[src/rtl/pwm_capture.sv]
// PWM duty-cycle meter: counts period and high time between synchronised rising edges,
// then divides serially to a 0..100 percent result. Optional port period_o via PWM_CAPTURE_PERIOD_OUT_EN.
module pwm_capture #(
    parameter int unsigned clk_freq = 100_000_000,
    parameter int unsigned pwm_freq = 1000
) (
    input  logic        clk,
    input  logic        rst,
    input  logic        pwm_i,
    output logic [6:0]  duty_cycle_o,
    output logic        valid_o,
`ifdef PWM_CAPTURE_PERIOD_OUT_EN
    output logic [31:0] period_o,
`endif
    output logic        timeout_o
);

    localparam int unsigned c_timerlim = clk_freq / pwm_freq;
    localparam int unsigned c_timeout  = 2 * c_timerlim;
    localparam logic [31:0] tmo_last   = 32'(c_timeout - 1);

    typedef enum logic [1:0] {IDLE, MEASURE, DIVIDE} state_t;

    state_t      state;
    logic        sync1, sync2, sync3;
    logic [31:0] period_cnt, high_cnt, period_cap, tmo_cnt;
    logic [39:0] rem, div_sub;
    logic [6:0]  quo;
    logic [2:0]  div_step;
    logic        publish;
    logic        edge_det, tmo_hit;

    always_comb begin
        edge_det = sync2 & ~sync3;
        tmo_hit  = (tmo_cnt == tmo_last) && !edge_det;
        div_sub  = {8'd0, period_cap} << div_step;
    end

    always_ff @(posedge clk or posedge rst) begin
        if (rst) begin
            state        <= IDLE;
            sync1        <= 1'b0;
            sync2        <= 1'b0;
            sync3        <= 1'b0;
            period_cnt   <= '0;
            high_cnt     <= '0;
            period_cap   <= '0;
            tmo_cnt      <= '0;
            rem          <= '0;
            quo          <= '0;
            div_step     <= '0;
            publish      <= 1'b0;
            duty_cycle_o <= '0;
            valid_o      <= 1'b0;
            timeout_o    <= 1'b0;
`ifdef PWM_CAPTURE_PERIOD_OUT_EN
            period_o     <= '0;
`endif
        end else begin
            sync1     <= pwm_i;
            sync2     <= sync1;
            sync3     <= sync2;
            valid_o   <= 1'b0;
            timeout_o <= 1'b0;

            if (edge_det || tmo_hit)
                tmo_cnt <= '0;
            else if (tmo_cnt != '1)
                tmo_cnt <= tmo_cnt + 32'd1;

            // Counters run through DIVIDE as well, so a short period is still measured from its edge.
            if (edge_det) begin
                period_cnt <= 32'd1;
                high_cnt   <= 32'd1;
            end else if (state != IDLE) begin
                if (period_cnt != '1)
                    period_cnt <= period_cnt + 32'd1;
                if (sync2 && high_cnt != '1)
                    high_cnt <= high_cnt + 32'd1;
            end

            if (tmo_hit) begin
                state        <= IDLE;
                publish      <= 1'b0;
                duty_cycle_o <= sync2 ? 7'd100 : 7'd0;
                valid_o      <= 1'b1;
                timeout_o    <= 1'b1;
`ifdef PWM_CAPTURE_PERIOD_OUT_EN
                period_o     <= '0;
`endif
            end else begin
                if (publish) begin
                    publish      <= 1'b0;
                    duty_cycle_o <= (quo > 7'd100) ? 7'd100 : quo;
                    valid_o      <= 1'b1;
`ifdef PWM_CAPTURE_PERIOD_OUT_EN
                    period_o     <= period_cap;
`endif
                end

                case (state)
                    IDLE: begin
                        if (edge_det)
                            state <= MEASURE;
                    end
                    MEASURE: begin
                        if (edge_det) begin
                            period_cap <= period_cnt;
                            rem        <= {8'd0, high_cnt} * 40'd100;
                            quo        <= '0;
                            div_step   <= 3'd6;
                            state      <= DIVIDE;
                        end
                    end
                    DIVIDE: begin
                        // Restoring division, quotient shifted in MSB first.
                        if (rem >= div_sub) begin
                            rem <= rem - div_sub;
                            quo <= {quo[5:0], 1'b1};
                        end else begin
                            quo <= {quo[5:0], 1'b0};
                        end
                        if (div_step == 3'd0) begin
                            state   <= MEASURE;
                            publish <= 1'b1;
                        end else begin
                            div_step <= div_step - 3'd1;
                        end
                    end
                    default: state <= IDLE;
                endcase
            end
        end
    end

endmodule

[config.mk]
export PLATFORM = ihp-sg13g2
export DESIGN_NAME = pwm_capture
export DESIGN_NICKNAME = d
export VERILOG_FILES = /design/src/rtl/pwm_capture.sv
export SDC_FILE = /design/constraint.sdc
export NUM_CORES = 1
export LEC_CHECK = 0
export BUFFER_PORTS_ARGS = -buffer_cell sg13g2_buf_1
export CORE_UTILIZATION = 40
export CTS_CLUSTER_DIAMETER = 50
export CTS_CLUSTER_SIZE = 7
export DETAILED_ROUTE_END_ITERATION = 16
export GPL_TIMING_DRIVEN = 0
export SLEW_MARGIN = 20
export SYNTH_ARGS = -nofsm -noshare
export SYNTH_HDL_FRONTEND = slang
export SYNTH_SLANG_ARGS = --single-unit
[constraint.sdc]
create_clock -name clk -period 3.4 [get_ports clk]
set_input_delay 0 -clock clk [delete_from_list [all_inputs] [get_ports clk]]
set_output_delay 0 -clock clk [all_outputs]
set_load 0.05 [all_outputs]
==> results of run 1 <==
[timing repair]
item                                   CTS  global route
setup buffers                           25            26
pin swaps                                7            33
setup endpoints to repair               49            91
gates resized for setup                 56            53
hold buffers                             1             0
endpoints found under the hold margin    1             0
[kinds of logic after synthesis]
| logic type | Yosys count | share of synthesized area (%) |
|---|---|---|
| simple gates | 771 | 22.1 |
| compound gates | 555 | 18.2 |
| buf+inv | 384 | 10.0 |
| xor+xnor | 209 | 10.1 |
| flops | 193 | 31.5 |
| mux | 101 | 8.04 |
[cell usage in the layout (no fill, tap or decap), types with 29 or more instances in the layout]
cell type and count:
mux2_1 68, and2_1 64, buf_2 68, nor3_1 42
inv_1 100, buf_8 64, a22oi_1 71, a21oi_1 142
o21ai_1 270, xor2_1 56, nand3_1 79, nand2b_1 40
nor2_1 148, nand2_1 225, dfrbpq_1 192, mux4_1 29
xnor2_1 153, buf_1 364, nor2b_1 50, a21o_1 40
[power by group through the flow]
stage	sequential [mW]	clock [mW]	combinational (mW)
4_1_cts	3.74	2.18	3.44
2_1_floorplan	3.78	0	2.44
3_3_place_gp	3.78	0	3.06
3_5_place_dp	3.77	0	3.30
6_report	3.74	2.15	3.72
5_1_grt	3.77	2.27	3.99
[final cells by class]
class                           count  area, um^2  area share, %
Buffer                            278        2570           7.65
Clock buffer                       49        1500           4.48
Clock inverter                      1        5.44         0.0162
Inverter                          101         553           1.65
Multi-Input combinational cell   1636       17600           52.4
Sequential cell                   193        9460           28.2
Timing Repair Buffer              207        1900           5.64
[layer usage]
layer,GRT usage [%],part of all wire (%),vias up
Metal1,-,-,8167
Metal2,22.5,50,7515
Metal3,15.0,44,657
Metal4,0.285,5.9,9
Metal5,0.0145,0.083,-
[sequential cells by signal, summed over array words and instances, names as in the netlist]
| name | cells |
|---|---|
| high_cnt | 32 |
| sync2 | 1 |
| timeout_o | 1 |
| period_cap | 32 |
| quo | 7 |
| duty_cycle_o | 7 |
| div_step | 3 |
| sync3 | 1 |
| publish | 1 |
| period_cnt | 32 |
| state | 2 |
| valid_o | 1 |
| sync1 | 1 |
| tmo_cnt | 32 |
| rem | 40 |
[path summary, 6_finish.rpt]
path | end | cells after the start | from
max in group asynchronous | period_cap[15]$_DFFE_PP0P_ | 7 | rst
setup reg to reg | rem[36]$_DFFE_PP0P_ | 24 | div_step[0]$_DFFE_PP0P_
min in group asynchronous | rem[29]$_DFFE_PP0P_ | 3 | rst
hold reg to reg | sync2$_DFF_PP0_ | 0 | sync1$_DFF_PP0_
setup / recovery | rem[36]$_DFFE_PP0P_ | 24 | div_step[0]$_DFFE_PP0P_
hold / removal | sync1$_DFF_PP0_ | 2 | pwm_i
[critical path: cells and delay by family, from the launching register on]
kind	cells	cell delay [ns]
buf+inv	9	1.04
compound gates	9	1.12
flops	1	0.17
simple gates	6	0.81
[per-stage QoR]
step | area [um^2] | total power [mW] | hold slack [ns] | setup WS (ns) | std cells
finish | 33600 | 9.62 | 0.0847 | 0.116 | 2465
global route | 33600 | 10.0 | 0.0565 | -0.0610 | 2465
CTS | 33100 | 9.35 | 0.0475 | 0.00250 | 2446
detailed placement | 31100 | 7.07 | 0.0851 | -0.946 | 2370
global placement | 30100 | 6.84 | 0.0872 | 0.104 | 2224
floorplan | 30000 | 6.22 | 0.0322 | 0.568 | 2213
==> out/qor.yml, run 1 <==
cts_tree: "built"
ir_worst_vdd_uv: 6860
p_sw_mw: 2.88
cts_buffers: 49
area_growth_pct: 12.0
num_io_pins: 12
syn_nets: 2216
synth.distinct_cells: 36
startpoint_type: "register"
period_minus_slack_ns: 3.28
maxCapViolCount: 0
min_path_type: "in2reg"
drcViolationCount: 0
antenna_found_initial: 0
worst_ep_required_time_ns: 3.63
hold_viol_final: 0
critPathKind: "reg2reg"
leakagePower_nw: 2720
rsz0062_at_grt: "true"
port_buffers: 11
wire_per_inst_um: 27.8
p_seq_share_pct: 38.9
violations: "max-fanout violations"
drv_slew: 0
grt_pass1_wl_um: 106000
finClkSkew_ns: 0.0116
cp.arrival_ns: 3.52
core_um2: 74300
grt-ovfl-total: 0
yosys_warnings: 1
grt_pass1_vias: 15726
wl_metal3_um: 30500
clkPwrFrac_pct: 22.4
crit_path_top_delay_cell: "or4_1"
track_usage_pct: 9.27
synth_area_per_cell_um2: 13.6
end_kind: "register"
p_per_area_nw_per_um2: 286
netlist_area_um2: 30000
synth_top_area_share_pct: 31.5
outcome: "finished with violations"
critPathMaxStageDelay_ns: 0.25
place.gp.congestion: 0.483
path_cells: "buf_4, nor2_1, buf_2, buf_1, nand4_1, a21oi_1, o21ai_1, a21o_1, a221oi_1, buf_2, o21ai_1, buf_2, a221oi_1, buf_2, a221oi_1, or4_1, buf_1, buf_1, nand2_2, o21ai_1, and3_1, buf_8, and3_1, a221oi_1"
antenna_cells: 0
cts_root_buf: "buf_8"
nWellTaps: 0
cts_sinks: 193
comb_power_share_pct: 38.7
fin_crit_sh_pct: 96.6
dieArea_um2: 95400
dr_wl_metal4_um: 4010
setup_viol: 0
first_pass_iters: 5
final_antenna_net_count: 0
fill_cells: 4525
dp_hpwl_um: 52900
p_int_mw: 6.73
drv_fanout: 1
post-synth-top-area-cell: "dfrbpq_1"
drtIter0Drc: 972
ys_seq_area_share_pct: 31.5
drive_above_1_share_pct: 8.36
routed_wirelength_um: 68500
clkLatencyLatePin_ns: 0.38
initial_core_util_pct: 40.4
final_util_pct: 45.2
synth_most_common_cell: "o21ai_1"
via_per_inst: 6.63
wl_metal2_um: 33900
ys_ff_latch: 193
clkTransAtPathRegs_ns: 0.03
synth_common_cells: "o21ai_1, nand2_1, buf_1"
htree_levels: 5
worstMarginPinSlew_ns: 0.479
tns_ns: 0
routed-via-count: 16348
path_max_fanout: 8
synth_area_leaders: "dfrbpq_1, o21ai_1, xnor2_1"
row_count: 72
cts_buffer_depth: 3
synth_top_flop_cell: "dfrbpq_1"
slew_headroom_pct: 80.9
grt_max_degree: 17
die_h_um: 309
layout.nets: 2469
fmax_ghz: 0.304
dieWidth_um: 309
switching_share_pct: 30.0
synth_cells: 2213
reg2reg_slack_ns: 0.12
Note: power is estimated with default switching activity, not from simulation.
==> run 2: changes to the inputs <==
--- a/config.mk
+++ b/config.mk
@@ -6,11 +6,12 @@
 export NUM_CORES = 1
 export LEC_CHECK = 0
 export BUFFER_PORTS_ARGS = -buffer_cell sg13g2_buf_1
-export CORE_UTILIZATION = 40
+export CORE_UTILIZATION = 30
 export CTS_CLUSTER_DIAMETER = 50
 export CTS_CLUSTER_SIZE = 7
 export DETAILED_ROUTE_END_ITERATION = 16
 export GPL_TIMING_DRIVEN = 0
+export MAX_ROUTING_LAYER = Metal4
 export SLEW_MARGIN = 20
 export SYNTH_ARGS = -nofsm -noshare
 export SYNTH_HDL_FRONTEND = slang
==> out/qor.yml, run 2 (synthesis results as in run 1) <==
outcome: "finished with violations"
violations: "max-fanout violations"
final_cell_mix: "buf_1, o21ai_1, nand2_1"
clkLatencyLatePin_ns: 0.30  # -0.08 ns
maxCapViolCount: 0  # unchanged
drive_above_1_share_pct: 8.55  # +0.20 points
grt_pass1_vias: 15539  # -1.2%
cp.arrival_ns: 3.39  # -0.13 ns
die_h_um: 351  # +14%
core_um2: 99100  # +33%
row_count: 83  # +15%
path_buf_inv: 10  # +1
dieArea_um2: 123000  # +29%
final_antenna_net_count: 0  # unchanged
period_minus_slack_ns: 3.22  # -0.0656 ns
fin_crit_sh_pct: 94.7  # -1.9 points
tns_ns: 0  # unchanged
nWellTaps: 0  # unchanged
layout.nets: 2459  # -0.41%
leakagePower_nw: 4250  # +56%
cts_buffers: 49  # unchanged
antenna_cells: 0  # unchanged
grt_pass1_wl_um: 103000  # -2.7%
routed-via-count: 15811  # -3.3%
slew_headroom_pct: 80.2  # -0.68 points
cts_sinks: 193  # unchanged
fill_cells: 6414  # +42%
num_io_pins: 12  # unchanged
hold_viol_final: 0  # unchanged
fmax_ghz: 0.311  # +2.0%
cts_tree: "built"
p_per_area_nw_per_um2: 303  # +6.0%
critPathMostFrequentCell: "buf_8"
grt_max_degree: 17  # unchanged
cts_buffer_depth: 3  # unchanged
crit_family: "compound AO/OA/AOI/OAI gates"
dp_hpwl_um: 51400  # -2.9%
cts_root_buf: "buf_16"
dieWidth_um: 351  # +14%
setup_viol: 0  # unchanged
place.gp.congestion: 0.568  # +18%
startpoint_type: "register"
total_power_mw: 10.4  # +7.8%
area_growth_pct: 13.9
antenna_found_initial: 0  # unchanged
worstMarginPinSlew_ns: 0.496  # +0.0171 ns
hold_ws_ns: 0.180  # +0.0950 ns
htree_levels: 5  # unchanged
largest_register_ffs: 40  # unchanged
via_per_inst: 6.44  # -2.9%
drv_slew: 0  # unchanged
path_max_fanout: 8  # unchanged
regMostFlops: "rem"
finClkSkew_ns: 0.0107  # -0.000829 ns
initial_core_util_pct: 30.3  # -10 points
critPathKind: "reg2reg"
track_usage_pct: 9.57  # +0.30 points
path_cells: "buf_8, buf_8, buf_8, buf_8, buf_8, mux4_1, a221oi_1, a221oi_1, or3_1, a221oi_1, nand2_1, a221oi_1, buf_2, a221oi_1, or4_1, a22oi_1, nor2_2, buf_8, buf_8, buf_2, buf_8, o21ai_1, a21oi_1"
wire_per_inst_um: 27.1  # -2.5%
drcViolationCount: 0  # unchanged
critPathMaxStageDelay_ns: 0.26  # about the same
first_pass_iters: 5  # unchanged
port_buffers: 11  # unchanged
grt-ovfl-total: 0  # unchanged
final_util_pct: 34.5  # -11 points
end_kind: "register"
drv_fanout: 1  # unchanged
crit_path_top_delay_cell: "mux4_1"
drtIter0Drc: 868  # -11%
layout_commonest_cell: "buf_1"
ir_worst_vdd_uv: 7030  # +2.5%
min_path_type: "in2reg"
clkTransAtPathRegs_ns: 0.03  # about the same
routed_wirelength_um: 66500  # -2.9%
worst_ep_required_time_ns: 3.57  # -0.06 ns
## run 2: cell count changes in the layout (fill, tap and decap cells not counted), sizes merged
| cell | before | now |
|---|---|---|
| buf | 533 | 523 |
## run 2: final timing paths
check / startpoint / end / slack [ns] / cells past startpoint
setup / recovery: div_step[1]$_DFFE_PP0P_ / rem[25]$_DFFE_PP0P_ / 0.18 / 23
hold / removal: pwm_i / sync1$_DFF_PP0_ / 0.18 / 2
setup reg to reg: div_step[1]$_DFFE_PP0P_ / rem[25]$_DFFE_PP0P_ / 0.18 / 23
hold reg to reg: sync1$_DFF_PP0_ / sync2$_DFF_PP0_ / 0.19 / 0
max in group asynchronous: rst / duty_cycle_o[0]$_DFFE_PP0P_ / 2.29 / 7
min in group asynchronous: rst / tmo_cnt[9]$_DFFE_PP0P_ / 0.29 / 4
## run 2: timing repair
item                                   in CTS  in global routing
setup endpoints to repair                  41                 87
pin swaps                                   7                 34
hold buffers                                1                  0
resized for setup                          54                 53
endpoints found under the hold margin       1                  0
setup buffers                               7                 30
## run 2: power by group
group          total (mW)  internal, mW  switching, mW
registers            3.75          3.61          0.136
logic                3.65          1.71           1.95
clock network        2.97          2.09          0.879
total                10.4          7.41           2.96
## run 2: final cells by class
type / count / area [um^2] / share of cell area [%]
Multi-Input combinational cell: 1636 / 17600 / 51.5
Inverter: 101 / 553 / 1.62
Timing Repair Buffer: 196 / 1750 / 5.13
Buffer: 279 / 2570 / 7.53
Clock inverter: 1 / 5.44 / 0.0159
Sequential cell: 193 / 9450 / 27.7
Clock buffer: 49 / 2220 / 6.50
## run 2: per-layer routing
layer   GRT usage (%)  vias up  wire (um)
Metal5              -        -          0
Metal4          0.171        0       2540
Metal3           12.1      424      31300
Metal2           15.8     7251      32600
Metal1              -     8136          -
## run 2: through the flow
| stage | setup WS [ns] | cell area, um^2 | cells |
|---|---|---|---|
| 5_1_grt | -0.00836 | 34200 | 2455 |
| 3_5_place_dp | -0.951 | 31100 | 2371 |
| 4_1_cts | 0.00775 | 33700 | 2429 |
| 2_1_floorplan | 0.568 | 30000 | 2213 |
| 6_report | 0.181 | 34200 | 2455 |
| 3_3_place_gp | 0.00717 | 30100 | 2224 |
==> run 3: changes to the inputs <==
--- a/config.mk
+++ b/config.mk
@@ -5,6 +5,7 @@
 export SDC_FILE = /design/constraint.sdc
 export NUM_CORES = 1
 export LEC_CHECK = 0
+export ABC_AREA = 1
 export BUFFER_PORTS_ARGS = -buffer_cell sg13g2_buf_1
 export CORE_UTILIZATION = 30
 export CTS_CLUSTER_DIAMETER = 50
==> out/qor.yml, run 3 <==
outcome: "finished with violations"
violations: "max-fanout violations, negative setup slack"
dp_hpwl_um: 43200  # -16%
wire_per_inst_um: 23.5  # -13%
leakagePower_nw: 3680  # -13%
setup_viol: 101  # +101
htree_levels: 5  # unchanged
min_path_type: "in2reg"
synth_cells: 2182  # -1.4%
layout.nets: 2704  # +10%
period_minus_slack_ns: 4.13  # +0.914 ns
via_per_inst: 5.86  # -9.0%
path_buf_inv: 26  # +16
synth_area_per_cell_um2: 12.4  # -8.4%
synth_most_common_cell: "nand2_1"
fmax_ghz: 0.242  # -22%
hold_depth: 2  # unchanged
startpoint_type: "register"
p_sw_mw: 4.79  # +62%
clkLatencyLatePin_ns: 0.31  # about the same
ys_ff_latch: 193  # unchanged
syn_nets: 2185  # -1.4%
routed-via-count: 15817  # +0.038%
cp-endpoint: "rem[13]$_DFFE_PP0P_"
post-synth-top-area-cell: "dfrbpq_1"
fill_cells: 5729  # -11%
clkTransAtPathRegs_ns: 0.02  # about the same
cts_buffer_depth: 3  # unchanged
fin_crit_sh_pct: 122  # +27 points
grt-ovfl-total: 0  # unchanged
switching_share_pct: 34.7  # +6.1 points
comb_power_share_pct: 49.7  # +15 points
regMostFlops: "rem"
ir_worst_vdd_uv: 13800  # +96%
final_cell_mix: "buf_1, nand2_1, inv_1"
p_seq_share_pct: 28.8  # -7.3 points
final_antenna_net_count: 0  # unchanged
area_growth_pct: 26.4
grt_max_degree: 17  # unchanged
instances_no_fill: 2700  # +10%
cts_buffers: 49  # unchanged
die_h_um: 335  # -4.5%
antenna_cells: 0  # unchanged
synth_top_flop_cell: "dfrbpq_1"
path_max_fanout: 8  # unchanged
grt_pass1_vias: 15198  # -2.2%
cts_root_buf: "buf_16"
num_io_pins: 12  # unchanged
crit_path_top_delay_cell: "o21ai_1"
synth_area_leaders: "dfrbpq_1, nand2_1, o21ai_1"
antenna_found_initial: 0  # unchanged
hold_viol_final: 0  # unchanged
synth_common_cells: "nand2_1, inv_1, o21ai_1"
first_pass_iters: 5  # unchanged
hold_ws_ns: 0.148  # -0.0313 ns
synth.distinct_cells: 36  # unchanged
worst_ep_required_time_ns: 3.57  # about the same
ys_seq_area_share_pct: 34.9  # +3.4 points
dieWidth_um: 335  # -4.5%
largest_register_ffs: 40  # unchanged
worstMarginPinSlew_ns: 0.380  # -0.116 ns
critPathKind: "reg2reg"
row_count: 79  # -4.8%
netlist_area_um2: 27100  # -9.7%
worst_slack_ns: -0.732  # -0.914 ns
p_int_mw: 9.02  # +22%
p_per_area_nw_per_um2: 404  # +33%
synth_top_area_share_pct: 34.9  # +3.4 points
critPathMaxStageDelay_ns: 0.22  # -0.04 ns
rsz0062_at_grt: "true"
end_kind: "register"
worst_r2r_endpoint: "rem[13]$_DFFE_PP0P_"
grt_pass1_wl_um: 97300  # -5.8%
critPathLaunch: "div_step[0]$_DFFE_PP0P_"
drcViolationCount: 0  # unchanged
initial_core_util_pct: 30.2  # -0.035 points
hp-start: "pwm_i"
yosys_warnings: 1  # unchanged
cp.arrival_ns: 4.30  # +0.91 ns
critPathMostFrequentCell: "buf_1"
cts_tree: "built"
maxCapViolCount: 0  # unchanged
crit_family: "buffers and inverters"
drive_above_1_share_pct: 16.5  # +7.9 points
routed_wirelength_um: 63400  # -4.6%
track_usage_pct: 9.87  # +0.30 points
nWellTaps: 0  # unchanged
reg2reg_depth: 47  # +100%
slew_headroom_pct: 84.8  # +4.6 points
reg2reg_slack_ns: -0.73  # -0.91 ns
r2r_start: "div_step[0]$_DFFE_PP0P_"
total_power_mw: 13.8  # +33%
drv_slew: 0  # unchanged
port_buffers: 11  # unchanged
clkPwrFrac_pct: 21.6  # -7.1 points
cts_sinks: 193  # unchanged
place.gp.congestion: 0.561  # -1.3%
finClkSkew_ns: 0.0196  # +0.00887 ns
dieArea_um2: 113000  # -8.8%
drv_fanout: 1  # unchanged
crit_cells: 47  # +100%
tns_ns: -40.10  # -40.10 ns
dp_cells: 2296  # -3.2%
core_um2: 89600  # -9.6%
layout_commonest_cell: "buf_1"
drtIter0Drc: 950  # +9.4%
[run 3: cell types whose count changed after synthesis, sizes merged, moves of 58 or more]
cell	previous run	this run
and2	68	9
buf	283	116
inv	101	274
mux2	72	14
nand2	226	520
nand3	79	154
xnor2	153	77
[run 3: how the worst min path moves through the flow]
stage	endpoint	slack, ns
global placement	sync1$_DFF_PP0_	0.08
floorplan	sync1$_DFF_PP0_	0.03
detailed placement	sync1$_DFF_PP0_	0.09
CTS	sync1$_DFF_PP0_	0.05
global route	sync1$_DFF_PP0_	0.08
finish	sync1$_DFF_PP0_	0.15
[run 3: logic make-up (layout without fill, tap and decap cells)]
logic type / Yosys count / count (layout) / share of synthesized area, %
simple gates: 1096 / 1096 / 33.9
compound gates: 401 / 401 / 13.8
buf+inv: 390 / 908 / 11.8
flops: 193 / 193 / 34.9
xor+xnor: 88 / 88 / 4.72
mux: 14 / 14 / 0.951
[run 3: power groups by stage]
stage | Clock, mW | Combinational [mW] | Sequential [mW]
4_1_cts | 2.99 | 6.07 | 3.97
3_3_place_gp | 0 | 4.21 | 4.00
6_report | 2.98 | 6.86 | 3.97
5_1_grt | 3.10 | 7.53 | 4.01
2_1_floorplan | 0 | 3.40 | 3.95
3_5_place_dp | 0 | 4.41 | 3.99
[run 3: layout make-up]
cell class | count | area, um^2 | area share (%)
Buffer | 112 | 1700 | 4.96
Sequential cell | 193 | 9460 | 27.6
Multi-Input combinational cell | 1599 | 14900 | 43.7
Timing Repair Buffer | 472 | 4250 | 12.4
Clock inverter | 1 | 5.44 | 0.0159
Inverter | 274 | 1650 | 4.81
Clock buffer | 49 | 2220 | 6.49
[run 3: timing repair]
item	in CTS	in global routing
setup endpoints to repair	102	135
setup buffers	285	159
gates cloned	0	0
resized for setup	139	117
pin swaps	28	80
hold buffers	1	0
hold endpoints to repair	1	0
[run 3: metal layers]
layer	GRT usage (%)	share of wire, %	wire length [um]
Metal2	16.6	50	31400
Metal3	11.6	43	27600
Metal4	0.933	7.0	4420
Metal5	-	0	0
[run 3: stage by stage]
step | area [um^2] | utilization [%] | setup WS (ns)
floorplan | 27100 | - | 0.00407
global placement | 27200 | 30.3 | -0.410
detailed placement | 27900 | 31.2 | -0.825
CTS | 32800 | 36.6 | -0.431
global route | 34200 | 38.2 | -1.06
finish | 34200 | 38.2 | -0.732
